## config.mk

```make
export PLATFORM = ihp-sg13g2
export DESIGN_NAME = local_mem_burst_splitter
export DESIGN_NICKNAME = d
export VERILOG_FILES = /design/src/rtl/local_mem_cfg_pkg.sv /design/src/rtl/local_mem_burst_frag_counter.sv /design/src/rtl/local_mem_burst_splitter.sv
export SDC_FILE = /design/constraint.sdc
export NUM_CORES = 1
export LEC_CHECK = 0
export BUFFER_PORTS_ARGS = -buffer_cell sg13g2_buf_2
export CAP_MARGIN = 40
export CELL_PAD_IN_SITES_DETAIL_PLACEMENT = 1
export CELL_PAD_IN_SITES_GLOBAL_PLACEMENT = 2
export CORE_ASPECT_RATIO = 2
export CORE_MARGIN = 24
export CORE_UTILIZATION = 25
export CTS_CLUSTER_DIAMETER = 40
export DETAILED_ROUTE_END_ITERATION = 16
export PLACE_DENSITY = 0.93
export SYNTH_ARGS = -nofsm -noshare
export SYNTH_HDL_FRONTEND = slang
export SYNTH_SLANG_ARGS = --single-unit
```

## constraint.sdc

```tcl
create_clock -name clk -period 2.2 [get_ports clk]
set_input_delay 0.66 -clock clk [delete_from_list [all_inputs] [get_ports clk]]
set_output_delay 0.66 -clock clk [all_outputs]
set_load 0.02 [all_outputs]
```

## src/rtl/local_mem_cfg_pkg.sv

```systemverilog
// Local-memory configuration package: line-address, data, mask and burst-count
// types, the burst-splitter state/operation enums, and the fragment-length helper.
// LOCAL_MEM_BURST_SPLIT_ALIGN_EN: when defined, fragments are naturally aligned
// to MAX_SINK-line boundaries; when undefined, fragments are MAX_SINK long
// except the last.
package local_mem_cfg_pkg;

  localparam int LOCAL_MEM_ADDR_WIDTH           = 27;
  localparam int LOCAL_MEM_DATA_WIDTH           = 64;
  localparam int LOCAL_MEM_BURST_CNT_WIDTH      = 7;
  localparam int LOCAL_MEM_SINK_BURST_CNT_WIDTH = 3;

  typedef logic [LOCAL_MEM_ADDR_WIDTH-1:0]           t_local_mem_addr;
  typedef logic [LOCAL_MEM_DATA_WIDTH-1:0]           t_local_mem_data;
  typedef logic [LOCAL_MEM_DATA_WIDTH/8-1:0]         t_local_mem_byte_mask;
  typedef logic [LOCAL_MEM_BURST_CNT_WIDTH-1:0]      t_local_mem_burst_cnt;
  typedef logic [LOCAL_MEM_SINK_BURST_CNT_WIDTH-1:0] t_local_mem_sink_burst_cnt;

  typedef enum logic [1:0] {
    IDLE,
    RD_SPLIT,
    WR_BURST
  } t_split_state;

  typedef enum logic [1:0] {
    CNT_HOLD,
    CNT_LOAD,
    CNT_RD_ADV,
    CNT_WR_BEAT
  } t_frag_cnt_op;

  // Length of the next fragment starting at addr with 'remaining' beats left.
  // max_sink must be a power of two.
  function automatic t_local_mem_burst_cnt local_mem_frag_len(
    input t_local_mem_addr      addr,
    input t_local_mem_burst_cnt remaining,
    input t_local_mem_burst_cnt max_sink
  );
    t_local_mem_burst_cnt room;
`ifdef LOCAL_MEM_BURST_SPLIT_ALIGN_EN
    room = max_sink - (t_local_mem_burst_cnt'(addr) & (max_sink - t_local_mem_burst_cnt'(1)));
`else
    room = max_sink;
`endif
    return (remaining < room) ? remaining : room;
  endfunction

endpackage

```

## src/rtl/local_mem_burst_frag_counter.sv

```systemverilog
// Fragment bookkeeping shared by the read-split and write-burst paths:
// next fragment address, beats left in the source burst, beats left in the
// current write fragment.
module local_mem_burst_frag_counter
  import local_mem_cfg_pkg::*;
#(
  parameter int ADDR_WIDTH = LOCAL_MEM_ADDR_WIDTH,
  parameter int CNT_WIDTH  = LOCAL_MEM_BURST_CNT_WIDTH
) (
  input  logic                  clk,
  input  logic                  reset_n,
  input  t_frag_cnt_op          op,
  input  logic [ADDR_WIDTH-1:0] ld_addr,
  input  logic [CNT_WIDTH-1:0]  ld_total,
  input  logic [CNT_WIDTH-1:0]  ld_frag,
  input  logic [CNT_WIDTH-1:0]  frag_len,
  output logic [ADDR_WIDTH-1:0] cur_addr,
  output logic [CNT_WIDTH-1:0]  total_rem
);

  localparam logic [CNT_WIDTH-1:0] CNT_ONE = CNT_WIDTH'(1);

  logic [CNT_WIDTH-1:0] frag_rem;

  // Load on the first accepted beat, then advance per accepted fragment/beat.
  always_ff @(posedge clk) begin
    if (!reset_n) begin
      cur_addr  <= '0;
      total_rem <= '0;
      frag_rem  <= '0;
    end else begin
      case (op)
        CNT_LOAD: begin
          cur_addr  <= ld_addr;
          total_rem <= ld_total;
          frag_rem  <= ld_frag;
        end
        CNT_RD_ADV: begin
          cur_addr  <= cur_addr + ADDR_WIDTH'(frag_len);
          total_rem <= total_rem - frag_len;
        end
        CNT_WR_BEAT: begin
          total_rem <= total_rem - CNT_ONE;
          // An empty fragment means this beat opens the next one.
          if (frag_rem == '0) begin
            frag_rem <= frag_len - CNT_ONE;
            cur_addr <= cur_addr + ADDR_WIDTH'(frag_len);
          end else begin
            frag_rem <= frag_rem - CNT_ONE;
          end
        end
        default: ;
      endcase
    end
  end

endmodule

```

## src/rtl/local_mem_burst_splitter.sv

```systemverilog
// Avalon-MM burst splitter: breaks source bursts into sink fragments of at most
// MAX_SINK beats. Command path is combinational; read data is a straight wire.
// LOCAL_MEM_BURST_SPLIT_ALIGN_EN: when defined, fragments never cross a
// MAX_SINK-line boundary.
//
// state    | meaning
// IDLE     | no split in progress; source command drives the sink directly
// RD_SPLIT | issuing the remaining read fragments, source held in wait
// WR_BURST | forwarding write beats, re-addressing at fragment boundaries
module local_mem_burst_splitter
  import local_mem_cfg_pkg::*;
#(
  parameter int ADDR_WIDTH           = LOCAL_MEM_ADDR_WIDTH,
  parameter int DATA_WIDTH           = LOCAL_MEM_DATA_WIDTH,
  parameter int SRC_BURST_CNT_WIDTH  = LOCAL_MEM_BURST_CNT_WIDTH,
  parameter int SINK_BURST_CNT_WIDTH = 3
) (
  input  logic                            clk,
  input  logic                            reset_n,
  output logic                            src_waitrequest,
  input  logic                            src_read,
  input  logic                            src_write,
  input  logic [ADDR_WIDTH-1:0]           src_address,
  input  logic [SRC_BURST_CNT_WIDTH-1:0]  src_burstcount,
  input  logic [DATA_WIDTH-1:0]           src_writedata,
  input  logic [DATA_WIDTH/8-1:0]         src_byteenable,
  output logic [DATA_WIDTH-1:0]           src_readdata,
  output logic                            src_readdatavalid,
  input  logic                            sink_waitrequest,
  output logic                            sink_read,
  output logic                            sink_write,
  output logic [ADDR_WIDTH-1:0]           sink_address,
  output logic [SINK_BURST_CNT_WIDTH-1:0] sink_burstcount,
  output logic [DATA_WIDTH-1:0]           sink_writedata,
  output logic [DATA_WIDTH/8-1:0]         sink_byteenable,
  input  logic [DATA_WIDTH-1:0]           sink_readdata,
  input  logic                            sink_readdatavalid
);

  if (SINK_BURST_CNT_WIDTH > SRC_BURST_CNT_WIDTH) begin : g_bad_width
    $error("SINK_BURST_CNT_WIDTH must not exceed SRC_BURST_CNT_WIDTH");
  end

  localparam logic [SRC_BURST_CNT_WIDTH-1:0] MAX_SINK =
    SRC_BURST_CNT_WIDTH'(1) << (SINK_BURST_CNT_WIDTH - 1);
  localparam logic [SRC_BURST_CNT_WIDTH-1:0] CNT_ONE = SRC_BURST_CNT_WIDTH'(1);

  function automatic logic [SRC_BURST_CNT_WIDTH-1:0] frag_len(
    input logic [ADDR_WIDTH-1:0]          addr,
    input logic [SRC_BURST_CNT_WIDTH-1:0] rem
  );
    return SRC_BURST_CNT_WIDTH'(local_mem_frag_len(t_local_mem_addr'(addr),
                                                   t_local_mem_burst_cnt'(rem),
                                                   t_local_mem_burst_cnt'(MAX_SINK)));
  endfunction

  t_split_state                   state, state_nxt;
  t_frag_cnt_op                   cnt_op;
  logic [ADDR_WIDTH-1:0]          cur_addr, ld_addr;
  logic [SRC_BURST_CNT_WIDTH-1:0] total_rem, ld_total, ld_frag;
  logic [SRC_BURST_CNT_WIDTH-1:0] idle_len, cur_len;
  logic                           idle_split, wr_multi, rd_last, last_wbeat;

  assign src_readdata      = sink_readdata;
  assign src_readdatavalid = sink_readdatavalid;
  assign sink_writedata    = src_writedata;
  assign sink_byteenable   = src_byteenable;

  assign idle_len   = frag_len(src_address, src_burstcount);
  assign idle_split = src_read && (idle_len != src_burstcount);
  assign wr_multi   = src_write && (src_burstcount != CNT_ONE);
  assign cur_len    = frag_len(cur_addr, total_rem);
  assign rd_last    = (cur_len == total_rem);
  assign last_wbeat = (total_rem == CNT_ONE);

  local_mem_burst_frag_counter #(
    .ADDR_WIDTH (ADDR_WIDTH),
    .CNT_WIDTH  (SRC_BURST_CNT_WIDTH)
  ) u_frag_counter (
    .clk       (clk),
    .reset_n   (reset_n),
    .op        (cnt_op),
    .ld_addr   (ld_addr),
    .ld_total  (ld_total),
    .ld_frag   (ld_frag),
    .frag_len  (cur_len),
    .cur_addr  (cur_addr),
    .total_rem (total_rem)
  );

  // State register; reset aborts any split in progress.
  always_ff @(posedge clk) begin
    if (!reset_n) state <= IDLE;
    else          state <= state_nxt;
  end

  // Next-state decode on sink acceptance.
  always_comb begin
    state_nxt = state;
    case (state)
      IDLE: begin
        if (idle_split && !sink_waitrequest)    state_nxt = RD_SPLIT;
        else if (wr_multi && !sink_waitrequest) state_nxt = WR_BURST;
      end
      RD_SPLIT: if (!sink_waitrequest && rd_last) state_nxt = IDLE;
      WR_BURST: if (src_write && !sink_waitrequest && last_wbeat) state_nxt = IDLE;
      default:  state_nxt = IDLE;
    endcase
  end

  // Sink command, source stall and counter control per state.
  always_comb begin
    sink_read       = src_read;
    sink_write      = src_write;
    sink_address    = src_address;
    sink_burstcount = SINK_BURST_CNT_WIDTH'(idle_len);
    src_waitrequest = sink_waitrequest;
    cnt_op          = CNT_HOLD;
    ld_addr         = src_address + ADDR_WIDTH'(idle_len);
    ld_total        = src_burstcount - idle_len;
    ld_frag         = idle_len - CNT_ONE;
    case (state)
      IDLE: begin
        if (idle_split) begin
          src_waitrequest = 1'b1;
          if (!sink_waitrequest) cnt_op = CNT_LOAD;
        end else if (wr_multi && !sink_waitrequest) begin
          cnt_op   = CNT_LOAD;
          ld_total = src_burstcount - CNT_ONE;
        end
      end
      RD_SPLIT: begin
        sink_read       = 1'b1;
        sink_write      = 1'b0;
        sink_address    = cur_addr;
        sink_burstcount = SINK_BURST_CNT_WIDTH'(cur_len);
        // Release the source only as its final fragment is taken.
        src_waitrequest = !(rd_last && !sink_waitrequest);
        if (!sink_waitrequest && !rd_last) cnt_op = CNT_RD_ADV;
      end
      WR_BURST: begin
        sink_read       = 1'b0;
        sink_address    = cur_addr;
        sink_burstcount = SINK_BURST_CNT_WIDTH'(cur_len);
        if (src_write && !sink_waitrequest) cnt_op = CNT_WR_BEAT;
      end
      default: ;
    endcase
    if (!reset_n && state != IDLE) begin
      sink_read  = 1'b0;
      sink_write = 1'b0;
    end
  end

`ifndef SYNTHESIS
  // Flag illegal source commands.
  always_ff @(posedge clk) begin
    if (reset_n) begin
      assert (!(src_read && src_write))
        else $error("src_read and src_write asserted together");
      assert (!((src_read || src_write) && src_burstcount == '0))
        else $error("src_burstcount of zero");
    end
  end
`endif

endmodule

```

## ihp-sg13g2_excerpts/config.mk

```make
# Some lines of ihp-sg13g2/config.mk
# The design's config.mk overrides what is set with ?=.
export DONT_USE_CELLS += \
sg13g2_lgcp_1 \
sg13g2_sighold \
sg13g2_slgcp_1 \
sg13g2_dfrbp_2
export MIN_ROUTING_LAYER    ?= Metal2
export MAX_ROUTING_LAYER    ?= Metal5
```

## ihp-sg13g2_excerpts/tech.lef

```lef
# Some lines of ihp-sg13g2/lef/sg13g2_tech.lef
LAYER Metal2
  TYPE ROUTING ;
  DIRECTION VERTICAL ;
  PITCH 0.48 ;
  WIDTH 0.20 ;
END Metal2
LAYER Metal3
  TYPE ROUTING ;
  DIRECTION HORIZONTAL ;
  PITCH 0.42 ;
  WIDTH 0.20 ;
END Metal3
LAYER Metal4
  TYPE ROUTING ;
  DIRECTION VERTICAL ;
  PITCH 0.48 ;
  WIDTH 0.20 ;
END Metal4
LAYER Metal5
  TYPE ROUTING ;
  DIRECTION HORIZONTAL ;
  PITCH 0.42 ;
  WIDTH 0.20 ;
END Metal5
# Some lines of ihp-sg13g2/lef/sg13g2_stdcell.lef
SITE CoreSite
  CLASS CORE ;
  SIZE 0.48 BY 3.78 ;
END CoreSite
```

## ihp-sg13g2_excerpts/setRC.tcl

```tcl
# Some lines of ihp-sg13g2/setRC.tcl
# Resistance in kohm and capacitance in pF, per um of wire. Final timing uses extracted values instead.
set_layer_rc -layer Metal2 -resistance 2.53519E-03 -capacitance 1.69121E-04
set_layer_rc -layer Metal3 -resistance 1.54329E-03 -capacitance 1.82832E-04
set_layer_rc -layer Metal4 -resistance 6.31424E-04 -capacitance 1.66454E-04
set_layer_rc -layer Metal5 -resistance 6.84051E-04 -capacitance 8.57431E-05
set_wire_rc -signal -resistance 2.07259E-03 -capacitance 1.73072E-04
set_wire_rc -clock -resistance 2.48603E-03 -capacitance 1.44812E-04
```

## ihp-sg13g2_excerpts/cells.lib

```liberty
/* Parts of the Liberty data used for synthesis and timing (excerpt, values as in the source). It
   holds, for a selection of cell families, the type with the most instances after synthesis of run
   1. Some cells of the worst setup path after synthesis of run 1 are included. Some of that path's
   arcs have their delay table, with only the index points near the path's slews and loads. Of an
   arc's conditions, only those that set its delay on the path are kept. Further tables are
   examples, with their first few index points only. Other cells, attributes and tables are omitted.
   */
/* ihp-sg13g2/lib/sg13g2_stdcell_typ_1p20V_25C.lib */
library (sg13g2_stdcell_typ_1p20V_25C) {
  delay_model : table_lookup;
  capacitive_load_unit (1,pf);
  leakage_power_unit : "1pW";
  time_unit : "1ns";
  voltage_unit : "1V";
  input_threshold_pct_fall : 50;
  input_threshold_pct_rise : 50;
  nom_temperature : 25;
  nom_voltage : 1.2;
  output_threshold_pct_fall : 50;
  output_threshold_pct_rise : 50;
  slew_lower_threshold_pct_fall : 20;
  slew_lower_threshold_pct_rise : 20;
  slew_upper_threshold_pct_fall : 80;
  slew_upper_threshold_pct_rise : 80;
  operating_conditions (sg13g2_stdcell_typ_1p20V_25C) {
    process : 1;
    temperature : 25;
    voltage : 1.2;
  }
  power_lut_template (POWER_7x7ds1) {
    variable_1 : input_transition_time;
    variable_2 : total_output_net_capacitance;
  }
  lu_table_template (TIMING_DELAY_7x7ds1) {
    variable_1 : input_net_transition;
    variable_2 : total_output_net_capacitance;
  }
  cell (sg13g2_a21o_1) {
    area : 12.7008;
    pin (X) {
      direction : "output";
      function : "((A1*A2)+B1)";
      max_capacitance : 0.3;
      timing () {
        related_pin : "A2";
        timing_sense : positive_unate;
        timing_type : combinational;
        when : "!B1";
        cell_fall (TIMING_DELAY_7x7ds1) {
          index_1 ("0.0186, 0.0966");
          index_2 ("0.001, 0.0234, 0.039");
          values ( \
            "0.100553, 0.165033, 0.201213", \
            "0.131804, 0.196942, 0.23306" \
          );
        }
      }
    }
    pin (A1) {
      direction : "input";
      capacitance : 0.00271758;
    }
    pin (A2) {
      direction : "input";
      capacitance : 0.00280734;
    }
    pin (B1) {
      direction : "input";
      capacitance : 0.00263163;
    }
  }
  cell (sg13g2_a21oi_1) {
    area : 9.072;
    cell_leakage_power : 114.477;
    pin (Y) {
      direction : "output";
      function : "!((A1*A2)+B1)";
      max_capacitance : 0.3;
      timing () {
        related_pin : "B1";
        timing_sense : negative_unate;
        timing_type : combinational;
        when : "(A1 * !A2)";
        cell_fall (TIMING_DELAY_7x7ds1) {
          index_1 ("0.0186, 0.0966, 0.174");
          index_2 ("0.001, 0.0234, 0.039");
          values ( \
            "0.0222611, 0.0743531, 0.10908", \
            "0.0440485, 0.120523, 0.158282", \
            "0.0556424, 0.155019, 0.199287" \
          );
        }
      }
    }
    pin (A1) {
      direction : "input";
      capacitance : 0.00301392;
    }
    pin (A2) {
      direction : "input";
      capacitance : 0.00304949;
    }
    pin (B1) {
      direction : "input";
      capacitance : 0.00287829;
    }
  }
  cell (sg13g2_a21oi_2) {
    area : 14.5152;
    pin (Y) {
      direction : "output";
      function : "!((A1*A2)+B1)";
      max_capacitance : 0.6;
      timing () {
        related_pin : "A1";
        timing_sense : negative_unate;
        timing_type : combinational;
        cell_fall (TIMING_DELAY_7x7ds1) {
          index_1 ("0.0966, 0.174");
          index_2 ("0.001, 0.0468");
          values ( \
            "0.0637239, 0.17566", \
            "0.0806653, 0.212489" \
          );
        }
      }
    }
    pin (A1) {
      direction : "input";
      capacitance : 0.00581304;
    }
    pin (A2) {
      direction : "input";
      capacitance : 0.00608028;
    }
    pin (B1) {
      direction : "input";
      capacitance : 0.00564011;
    }
  }
  cell (sg13g2_buf_1) {
    area : 7.2576;
    cell_leakage_power : 110.317;
    pin (X) {
      direction : "output";
      function : "A";
      max_capacitance : 0.3;
      internal_power () {
        related_pin : "A";
        rise_power (POWER_7x7ds1) {
          index_1 ("0.0186, 0.0966, 0.174");
          index_2 ("0.001, 0.0234");
          values ( \
            "0.00571442, 0.00612442", \
            "0.00544305, 0.00577911", \
            "0.00548104, 0.00572757" \
          );
        }
      }
    }
    pin (A) {
      direction : "input";
      capacitance : 0.00226339;
    }
  }
  cell (sg13g2_buf_8) {
    area : 23.5872;
    pin (X) {
      direction : "output";
      function : "A";
      max_capacitance : 2.4;
      timing () {
        related_pin : "A";
        timing_sense : positive_unate;
        timing_type : combinational;
        cell_fall (TIMING_DELAY_7x7ds1) {
          index_1 ("0.0186, 0.0966, 0.174");
          index_2 ("0.001, 0.1872");
          values ( \
            "0.0630408, 0.128584", \
            "0.100198, 0.166951", \
            "0.124937, 0.193854" \
          );
        }
      }
    }
    pin (A) {
      direction : "input";
      capacitance : 0.00856578;
    }
  }
  cell (sg13g2_nand2_1) {
    area : 7.2576;
    cell_leakage_power : 81.2456;
    pin (Y) {
      direction : "output";
      function : "!(A*B)";
      max_capacitance : 0.3;
    }
    pin (A) {
      direction : "input";
      capacitance : 0.00288593;
    }
    pin (B) {
      direction : "input";
      capacitance : 0.00297812;
    }
  }
  cell (sg13g2_nor2_1) {
    area : 7.2576;
    pin (Y) {
      direction : "output";
      function : "!(A+B)";
      max_capacitance : 0.3;
      timing () {
        related_pin : "B";
        timing_sense : negative_unate;
        timing_type : combinational;
        cell_rise (TIMING_DELAY_7x7ds1) {
          index_1 ("0.0966, 0.174, 0.3294");
          index_2 ("0.001, 0.0234");
          values ( \
            "0.0583183, 0.203188", \
            "0.0706742, 0.236449", \
            "0.0875366, 0.294866" \
          );
        }
      }
    }
    pin (A) {
      direction : "input";
      capacitance : 0.00304068;
    }
    pin (B) {
      direction : "input";
      capacitance : 0.00291906;
    }
  }
  cell (sg13g2_nor4_2) {
    area : 21.7728;
    pin (Y) {
      direction : "output";
      function : "!(A+B+C+D)";
      max_capacitance : 0.6;
      timing () {
        related_pin : "B";
        timing_sense : negative_unate;
        timing_type : combinational;
        cell_rise (TIMING_DELAY_7x7ds1) {
          index_1 ("0.0186, 0.0966");
          index_2 ("0.001, 0.0468");
          values ( \
            "0.106402, 0.381209", \
            "0.131772, 0.407908" \
          );
        }
      }
    }
    pin (A) {
      direction : "input";
      capacitance : 0.00575888;
    }
    pin (B) {
      direction : "input";
      capacitance : 0.00571716;
    }
    pin (C) {
      direction : "input";
      capacitance : 0.00567206;
    }
    pin (D) {
      direction : "input";
      capacitance : 0.00553397;
    }
  }
  cell (sg13g2_o21ai_1) {
    area : 9.072;
    cell_leakage_power : 126.64;
    pin (Y) {
      direction : "output";
      function : "!((A1+A2)*B1)";
      max_capacitance : 0.3;
      internal_power () {
        related_pin : "B1";
        rise_power (POWER_7x7ds1) {
          index_1 ("0.0186, 0.0966");
          index_2 ("0.001, 0.0234");
          values ( \
            "0.00172614, 0.00224959", \
            "0.00156982, 0.00200902" \
          );
        }
      }
    }
    pin (A1) {
      direction : "input";
      capacitance : 0.00337155;
    }
    pin (A2) {
      direction : "input";
      capacitance : 0.0033406;
    }
    pin (B1) {
      direction : "input";
      capacitance : 0.00320963;
    }
  }
}
```

The excerpt's cells in the synthesized netlist of run 1.
Instances and area: buf_1 (count 153, total area 1110.4 um^2); o21ai_1 (count 79, total area 716.7 um^2); nand2_1 (count 57, total area 413.7 um^2); a21oi_1 (count 46, total area 417.3 um^2); nor2_1 (count 30, total area 217.7 um^2); a21o_1 (count 20, total area 254.0 um^2); a21oi_2 (count 11, total area 159.7 um^2); buf_8 (count 6, total area 141.5 um^2); nor4_2 (count 4, total area 87.1 um^2); other types (30) (count 330, total area 5350.2 um^2); all cells (count 736, total area 8868.3 um^2).

Worst setup path after synthesis of run 1, arc by arc. OpenSTA, ideal clock, no wires.

Path type: input-to-output. Input arrival: 0.6600 ns.

Arcs: buf_8 (arc A->X, edges fall->fall, input transition 0.0000 ns, load 0.0251 pF, cell delay 0.0626 ns, output arrival 0.7226 ns); nor4_2 (arc B->Y, edges fall->rise, input transition 0.0244 ns, load 0.0080 pF, cell delay 0.1505 ns, output arrival 0.8731 ns); a21oi_2 (arc A1->Y, edges rise->fall, input transition 0.1291 ns, load 0.0284 pF, cell delay 0.1427 ns, output arrival 1.0158 ns); nor2_1 (arc B->Y, edges fall->rise, input transition 0.1138 ns, load 0.0030 pF, cell delay 0.0741 ns, output arrival 1.0899 ns); a21oi_1 (arc B1->Y, edges rise->fall, input transition 0.0612 ns, load 0.0028 pF, cell delay 0.0393 ns, output arrival 1.1292 ns); a21o_1 (arc A2->X, edges fall->fall, input transition 0.0477 ns, load 0.0200 pF, cell delay 0.1671 ns, output arrival 1.2963 ns).

Data arrival time: 1.2963 ns. Required time: 1.5400 ns. Slack: 0.2437 ns.

==> results of run 1 <==
==> cell type report <==
cell class	instances	area [um^2]
Clock buffer	9	212.3
Clock inverter	5	27.22
Fill cell	2706	25700
Inverter	25	137.9
Multi-Input combinational cell	476	4973
Sequential cell	43	2107
Tie cell	43	312.1
Timing Repair Buffer	140	1207
==> power groups by stage <==
stage / registers (mW) / clock network (mW) / logic [mW]
after floorplan: 1.19 / 0 / 0.557
after global placement: 1.22 / 0 / 0.609
after detailed placement: 1.22 / 0 / 0.619
after CTS: 1.21 / 0.567 / 0.621
after global routing: 1.22 / 0.598 / 0.681
final: 1.21 / 0.552 / 0.615
==> kinds of logic (layout without fill, tap and decap cells) <==
kind of cell / after synthesis / count (layout) / share of synthesized area
xor gates and xnor gates: 24 / 24 / 0.03928
AOI/OAI and AO/OA: 181 / 181 / 0.2101
DFF: 43 / 43 / 0.2375
buffers and inverters: 216 / 179 / 0.2009
other: 1 / 43 / 0.0008184
muxes: 22 / 22 / 0.04522
and+or+nand+nor: 249 / 249 / 0.2662
==> metrics by stage <==
| stage | hold WS, ns | area (um^2) | util |
|---|---|---|---|
| 6_report | 0.3361 | 8976 | 0.2588 |
| 5_1_grt | 0.3603 | 8976 | 0.2588 |
| 4_1_cts | 0.3367 | 8976 | 0.2588 |
| 3_5_place_dp | 0.3267 | 8736 | 0.2519 |
| 3_3_place_gp | 0.3137 | 8736 | 0.2519 |
| 2_1_floorplan | 0.2781 | 9174 | - |
==> cell usage in the layout (no fill, tap or decap), types with 16 or more instances in the layout <==
master    instances
dfrbpq_1         43
nand4_1          17
tiehi            43
buf_2            76
nor2_1           30
nor3_1           21
inv_1            29
a21oi_1          46
a21o_1           20
nand2_1          57
buf_1            58
o21ai_1          79
nand3_1          40
and2_1           16
mux2_1           21
==> layer usage <==
layer	share of wire	track usage	vias to the layer above
Metal4	0.11	0.01934	0
Metal2	0.51	0.1524	2293
Metal1	-	-	2422
Metal5	0	0	-
Metal3	0.39	0.07567	242
==> state kept, by name, summed over array words and instances (netlist names) <==
| name | cells |
|---|---|
| u_frag_counter.frag_rem | 7 |
| u_frag_counter.total_rem | 7 |
| u_frag_counter.cur_addr | 27 |
| state | 2 |
==> critical path, delay by kind of cell <==
family,cells,cell delay (ns)
buf+inv,2,0.19
compound gates,3,0.30
simple gates,2,0.28
==> cells in the mapped netlist (17+ instances only) <==
| master | count |
|---|---|
| dfrbpq_1 | 43 |
| nand2_1 | 57 |
| inv_1 | 24 |
| mux2_1 | 21 |
| nand3_1 | 40 |
| buf_1 | 153 |
| a21o_1 | 20 |
| o21ai_1 | 79 |
| nor3_1 | 21 |
| nor2_1 | 30 |
| nand4_1 | 17 |
| a21oi_1 | 46 |
| buf_2 | 19 |
==> final timing paths <==
check,startpoint,to,cells after the start
worst max register to register,state[0]$_SDFFE_PN0P_,u_frag_counter.cur_addr[1]$_SDFFE_PN0P_,10
worst max-delay path,src_burstcount[4],src_waitrequest,7
worst min register to register,u_frag_counter.frag_rem[5]$_SDFFE_PN0P_,u_frag_counter.frag_rem[5]$_SDFFE_PN0P_,2
worst min-delay path,u_frag_counter.frag_rem[5]$_SDFFE_PN0P_,u_frag_counter.frag_rem[5]$_SDFFE_PN0P_,2
==> results.md, run 1 <==
* Max-fanout violation count at 0
* Final hold violation count at 0
* Register bit total from synthesis at 43
* Tot Pwr at 2.374 mW
* RSZ-0062 raised after global routing: false
* Detailed Route WL at 25320 um
* Pwr Density at 264.5 nW/um^2
* FMAX at 478.8 MHz
* Detailed-routed wire length on Metal3 at 9812 um
* Crit Path Max Fanout at 7
* Cts bufs inserted at 9
* Part of the power in the clock network at 0.233
* Die Ht at 314.4 um
* Ant. Diodes at 0
* Top post-synthesis cells by area: dfrbpq_1 (24%), buf_1 (13%), o21ai_1 (8.1%)
* CP most frequent cell: buf_2
* Yosys warning count at 1
* ANT nets after route at 0
* Placed cell count at 727
* Maximum VDD drop at 0.002877 V
* Seq/Total Area, Yosys at 0.2375
* Post-CTS Setup Inserts at 0
* Synth Flop Type: dfrbpq_1
* 1st-pass router iterations at 4
* CP peak stage delay at 0.20 ns
* CTS Hold Bufs at 0
* R2r setup slk at 0.40 ns
* Overflow after GRT at 0
* Synth Area per Inst at 12.05 um^2
* # setup viols final at 0
* Status: complete, no violations
* Largest area contributor in the netlist: dfrbpq_1
* Net Switching at 0.6797 mW
* Port Buffers at 71
* Largest net degree at the start of global routing at 9
* Final worst-path cycle share at 0.9494
* Maxcap violations at 0
* Final Worst Setup Slack at 0.1114 ns
* Boundary pin count at 346
* Crit path DAT at 1.43 ns
* Clock Latency Late Sink at 0.18 ns
* Die width at 181.2 um
* DP Worst Slack at 0.09918 ns
* Vias in the first global route at 5009
* HPWL after detailed placement at 21240 um
* Clock-pin slew on the worst setup and hold paths at 0.03 ns
* Tmin final at 2.089 ns
* Full die area at 56960 um^2
* Critical path's slowest cell: nor4_2
* Core ar. at 34680 um^2
* Cts repair resizes at 0
* Tapcells at 0
* Worst Clk Skew at 0.004662 ns
* Leak at 1564 nW
* Slew Viols, Final at 0
* Critical Path Start Type: input port
* Row cnt at 69
* Crit path required time at 1.54 ns
* First-pass GRT wire length at 37200 um
* Non-filler cells in the finished layout at 741
* Root Driver: buf_8
* Total GRT Usage at 0.05894
* Critical path type: in2out
* Critical path endpoint category: primary output
* Sequential share of power at 0.509
* H-tree depth at 3
* Post-DR wirelength/cell at 34.17 um
* DRT Metal2 WL at 12830 um
* Hold WC Path Type: reg2reg
* Slew @ Worst Pin at 0.3919 ns
* Vias at 4957
* Setup TNS at 0 ns
* Post-Syn Instances at 736
* Initial antenna violation count at 0
* Switching share of total power at 0.2863
* CTS tree: built
* Yosys top cell area share at 0.2375
* Metal4 wire length at 2681 um
* Starting density of the core at 0.2557
* Maximum root-to-sink buffer count at 2
* Initial DRC count at 221
* Clock sinks at 43
* Rel. slew slack at 0.8437
* Nets at 914
* Via density at 6.690
* Int Pwr at 1.693 mW
* Ratio of cells with drive above 1 in the final layout at 0.1579
* CP Cell Sequence: buf_2, nor4_2, a21oi_2, nor2_1, a21oi_1, a21o_1, buf_2
* Area Overhead vs Synth at 1.207%
* Yosys cell types at 39
* Drt drc at 0
* Comb pwr share at 0.259
* Global placer's final weighted congestion at 0.5116
* Cell area after synthesis at 8869 um^2
(Power assumes the default switching activity.)
==> inputs of run 2 (changes only) <==
Settings changed: CORE_UTILIZATION 25 to 26, MAX_ROUTING_LAYER from default to Metal4, PLACE_DENSITY 0.93 to 0.91, SYNTH_HIERARCHICAL from default to 1.
==> results.md, run 2 <==
* Status: finished, violations left
* Failing checks: negative setup slack
* First-pass GRT wire length at 43130 um
* Clock Latency Late Sink at 0.18 ns
* Area Overhead vs Synth at 13.32%
* Initial DRC count at 450
* # fillers at 3010
* Critical path type: in2reg
* Biggest regs: u_frag_counter/cur_addr (27), u_frag_counter/frag_rem (7), u_frag_counter/total_rem (7)
* Full die area at 61640 um^2
* Tapcells at 0
* Critical Path Start Type: input port
* Tot Pwr at 2.745 mW
* Max reg flops at 27
* Critical path endpoint category: register
* Yosys top cell area share at 0.2068
* Max-fanout violation count at 0
* Most frequent cells in the layout: buf_1 (124), buf_2 (104), o21ai_1 (77)
* Clock sinks at 43
* Drt drc at 0
* Synth Flop Type: dfrbpq_1
* RSZ-0062 raised after global routing: true
* Maxcap violations at 0
* Die width at 188.0 um
* Simple-gate portion of the synthesized area at 0.2812
* Seq/Total Area, Yosys at 0.2068
* Cell area after synthesis at 10190 um^2
* Register bank with the most flops: u_frag_counter/cur_addr
* Final worst-path cycle share at 1.145
* Via density at 6.362
* Initial antenna violation count at 0
* Maximum root-to-sink buffer count at 2
* Synth Area per Inst at 11.96 um^2
* Worst Clk Skew at 0.005356 ns
* Ant. Diodes at 0
* Maximum VDD drop at 0.006594 V
* Total GRT Usage at 0.08546
* ANT nets after route at 0
* Largest net degree at the start of global routing at 11
* XOR/XNOR share of the synthesized area at 0.06412
* Root Driver: buf_8
* DRT Metal2 WL at 17020 um
* Nets at 1152
* Row cnt at 73
* HPWL after detailed placement at 24070 um
* Global placer's final weighted congestion at 0.6255
* Final hold violation count at 0
* Post-Syn Instances at 852
* Mux cell area share after synthesis at 0.06964
* CTS tree: built
* Core ar. at 38540 um^2
* Tmin final at 2.520 ns
* FF/Latch Area at 2108 um^2
* Die Ht at 327.9 um
* Top post-synthesis cells by area: dfrbpq_1 (21%), buf_1 (11%), o21ai_1 (6.9%)
* Slew @ Worst Pin at 0.3367 ns
* FMAX at 396.8 MHz
* Ratio of cells with drive above 1 in the final layout at 0.1982
* Slew Viols, Final at 0
* Boundary pin count at 346
* # setup viols final at 18
* Complex-gate fraction of the synthesized area at 0.1805
* Highest metal used: Metal4
* Cts bufs inserted at 9
* Yosys warning count at 4
* Starting density of the core at 0.2643
* Detailed-routed wire length on Metal3 at 9469 um
* Overflow after GRT at 0
* Clock-pin slew on the worst setup and hold paths at 0.03 ns
* 1st-pass router iterations at 4
* Yosys cell types at 43
* H-tree depth at 3
* Crit path DAT at 2.56 ns
* Port Buffers at 71
* Setup TNS at -1.366 ns
* Metal4 wire length at 2577 um
* CTS Hold Bufs at 0
* Vias in the first global route at 5997
* Largest area contributor in the netlist: dfrbpq_1
* Rel. slew slack at 0.8657
* Crit Path Max Fanout at 5
* Crit path required time at 2.24 ns
* Multi-input gate area at 6236 um^2
* Pwr Density at 237.8 nW/um^2
* Post-synth top cells: buf_1 (158), o21ai_1 (77), nor2_1 (71), a21oi_1 (68), nand2_1 (59)
* Non-filler cells in the finished layout at 979
* Hold WC Path Type: reg2reg
* Most common cell in the synthesized netlist: buf_1
* Vias at 6228
* Register bit total from synthesis at 43
* Most common cell after layout, fill and taps aside: buf_1
* Detailed Route WL at 29070 um
* Post-DR wirelength/cell at 29.69 um
* Placed cell count at 937
* Final Worst Setup Slack at -0.3199 ns
* Largest family of logic cells by synthesized area: simple AND/OR/NAND/NOR gates
* Leak at 1630 nW
[run 2: changes by cell type in the layout (fill, tap and decap cells not counted), sizes merged, moves of 14 or more]
cell / before / now
nor2: 32 / 71
nand2b: 6 / 20
mux2: 22 / 39
nor3: 25 / 39
buf: 149 / 265
xnor2: 14 / 31
[run 2: final timing paths]
check,start,cells after the start,end,slack [ns]
setup / recovery,src_burstcount[2],15,u_frag_counter/total_rem[5]$_SDFFE_PN0P_,-0.32
hold reg to reg,u_frag_counter/cur_addr[22]$_SDFFE_PN0P_,2,u_frag_counter/cur_addr[22]$_SDFFE_PN0P_,0.32
hold / removal,u_frag_counter/cur_addr[22]$_SDFFE_PN0P_,2,u_frag_counter/cur_addr[22]$_SDFFE_PN0P_,0.32
setup reg to reg,u_frag_counter/total_rem[5]$_SDFFE_PN0P_,15,u_frag_counter/total_rem[5]$_SDFFE_PN0P_,0.04
[run 2: stage by stage]
step                area (um^2)    util  setup WS (ns)  hold WS (ns)
CTS                       11280  0.2926        -0.2674        0.3188
finish                    11550  0.2995        -0.3199        0.3161
detailed placement        10730  0.2784        -0.5396        0.3090
global placement          10730  0.2784        -0.4646        0.3093
floorplan                 10710       -        -0.4075        0.2820
global route              11550  0.2995        -0.4218        0.3427
[run 2: layout make-up]
| cell class | instances | area share |
|---|---|---|
| clock buffer | 9 | 0.01839 |
| clock inverter | 5 | 0.002357 |
| inverter | 26 | 0.01320 |
| multi-input combinational | 586 | 0.5402 |
| sequential | 43 | 0.1826 |
| tie | 54 | 0.03395 |
| timing repair buffer | 256 | 0.2093 |
[run 2: what timing repair did]
action                                  in CTS  in global routing
setup buffers                               13                 17
endpoints found under the setup margin      35                 39
cloned                                       0                  0
pin swaps                                   19                 24
gates resized for setup                     37                 35
[run 2: power by group]
group          internal (mW)  total (mW)  switching, mW
sequential              1.15        1.21         0.0615
combinational          0.452       0.992          0.539
clock                  0.308       0.546          0.237
[run 2: logic make-up (layout without fill, tap and decap cells)]
| logic type | count (synthesis) | count (layout) |
|---|---|---|
| other cells | 3 | 54 |
| mux | 39 | 39 |
| compound gates | 187 | 187 |
| xor+xnor | 45 | 45 |
| flops | 43 | 43 |
| simple gates | 315 | 315 |
| buf+inv | 220 | 296 |
[run 2: layer usage]
layer | vias up | track usage
Metal5 | - | -
Metal4 | 0 | 0.01312
Metal3 | 302 | 0.06661
Metal2 | 2900 | 0.1823
Metal1 | 3026 | -
[run 2: critical path, stage by stage]
cell and delay [ns]:
buf_16 0.06, or4_2 0.25, or4_1 0.19, o21ai_1 0.10, o21ai_1 0.06, and2_2 0.13, a221oi_1 0.20, buf_1 0.12
nor3_2 0.04, nand2b_2 0.11, a221oi_1 0.16, buf_2 0.16, xnor2_1 0.11, nor3_1 0.06, nor4_2 0.15
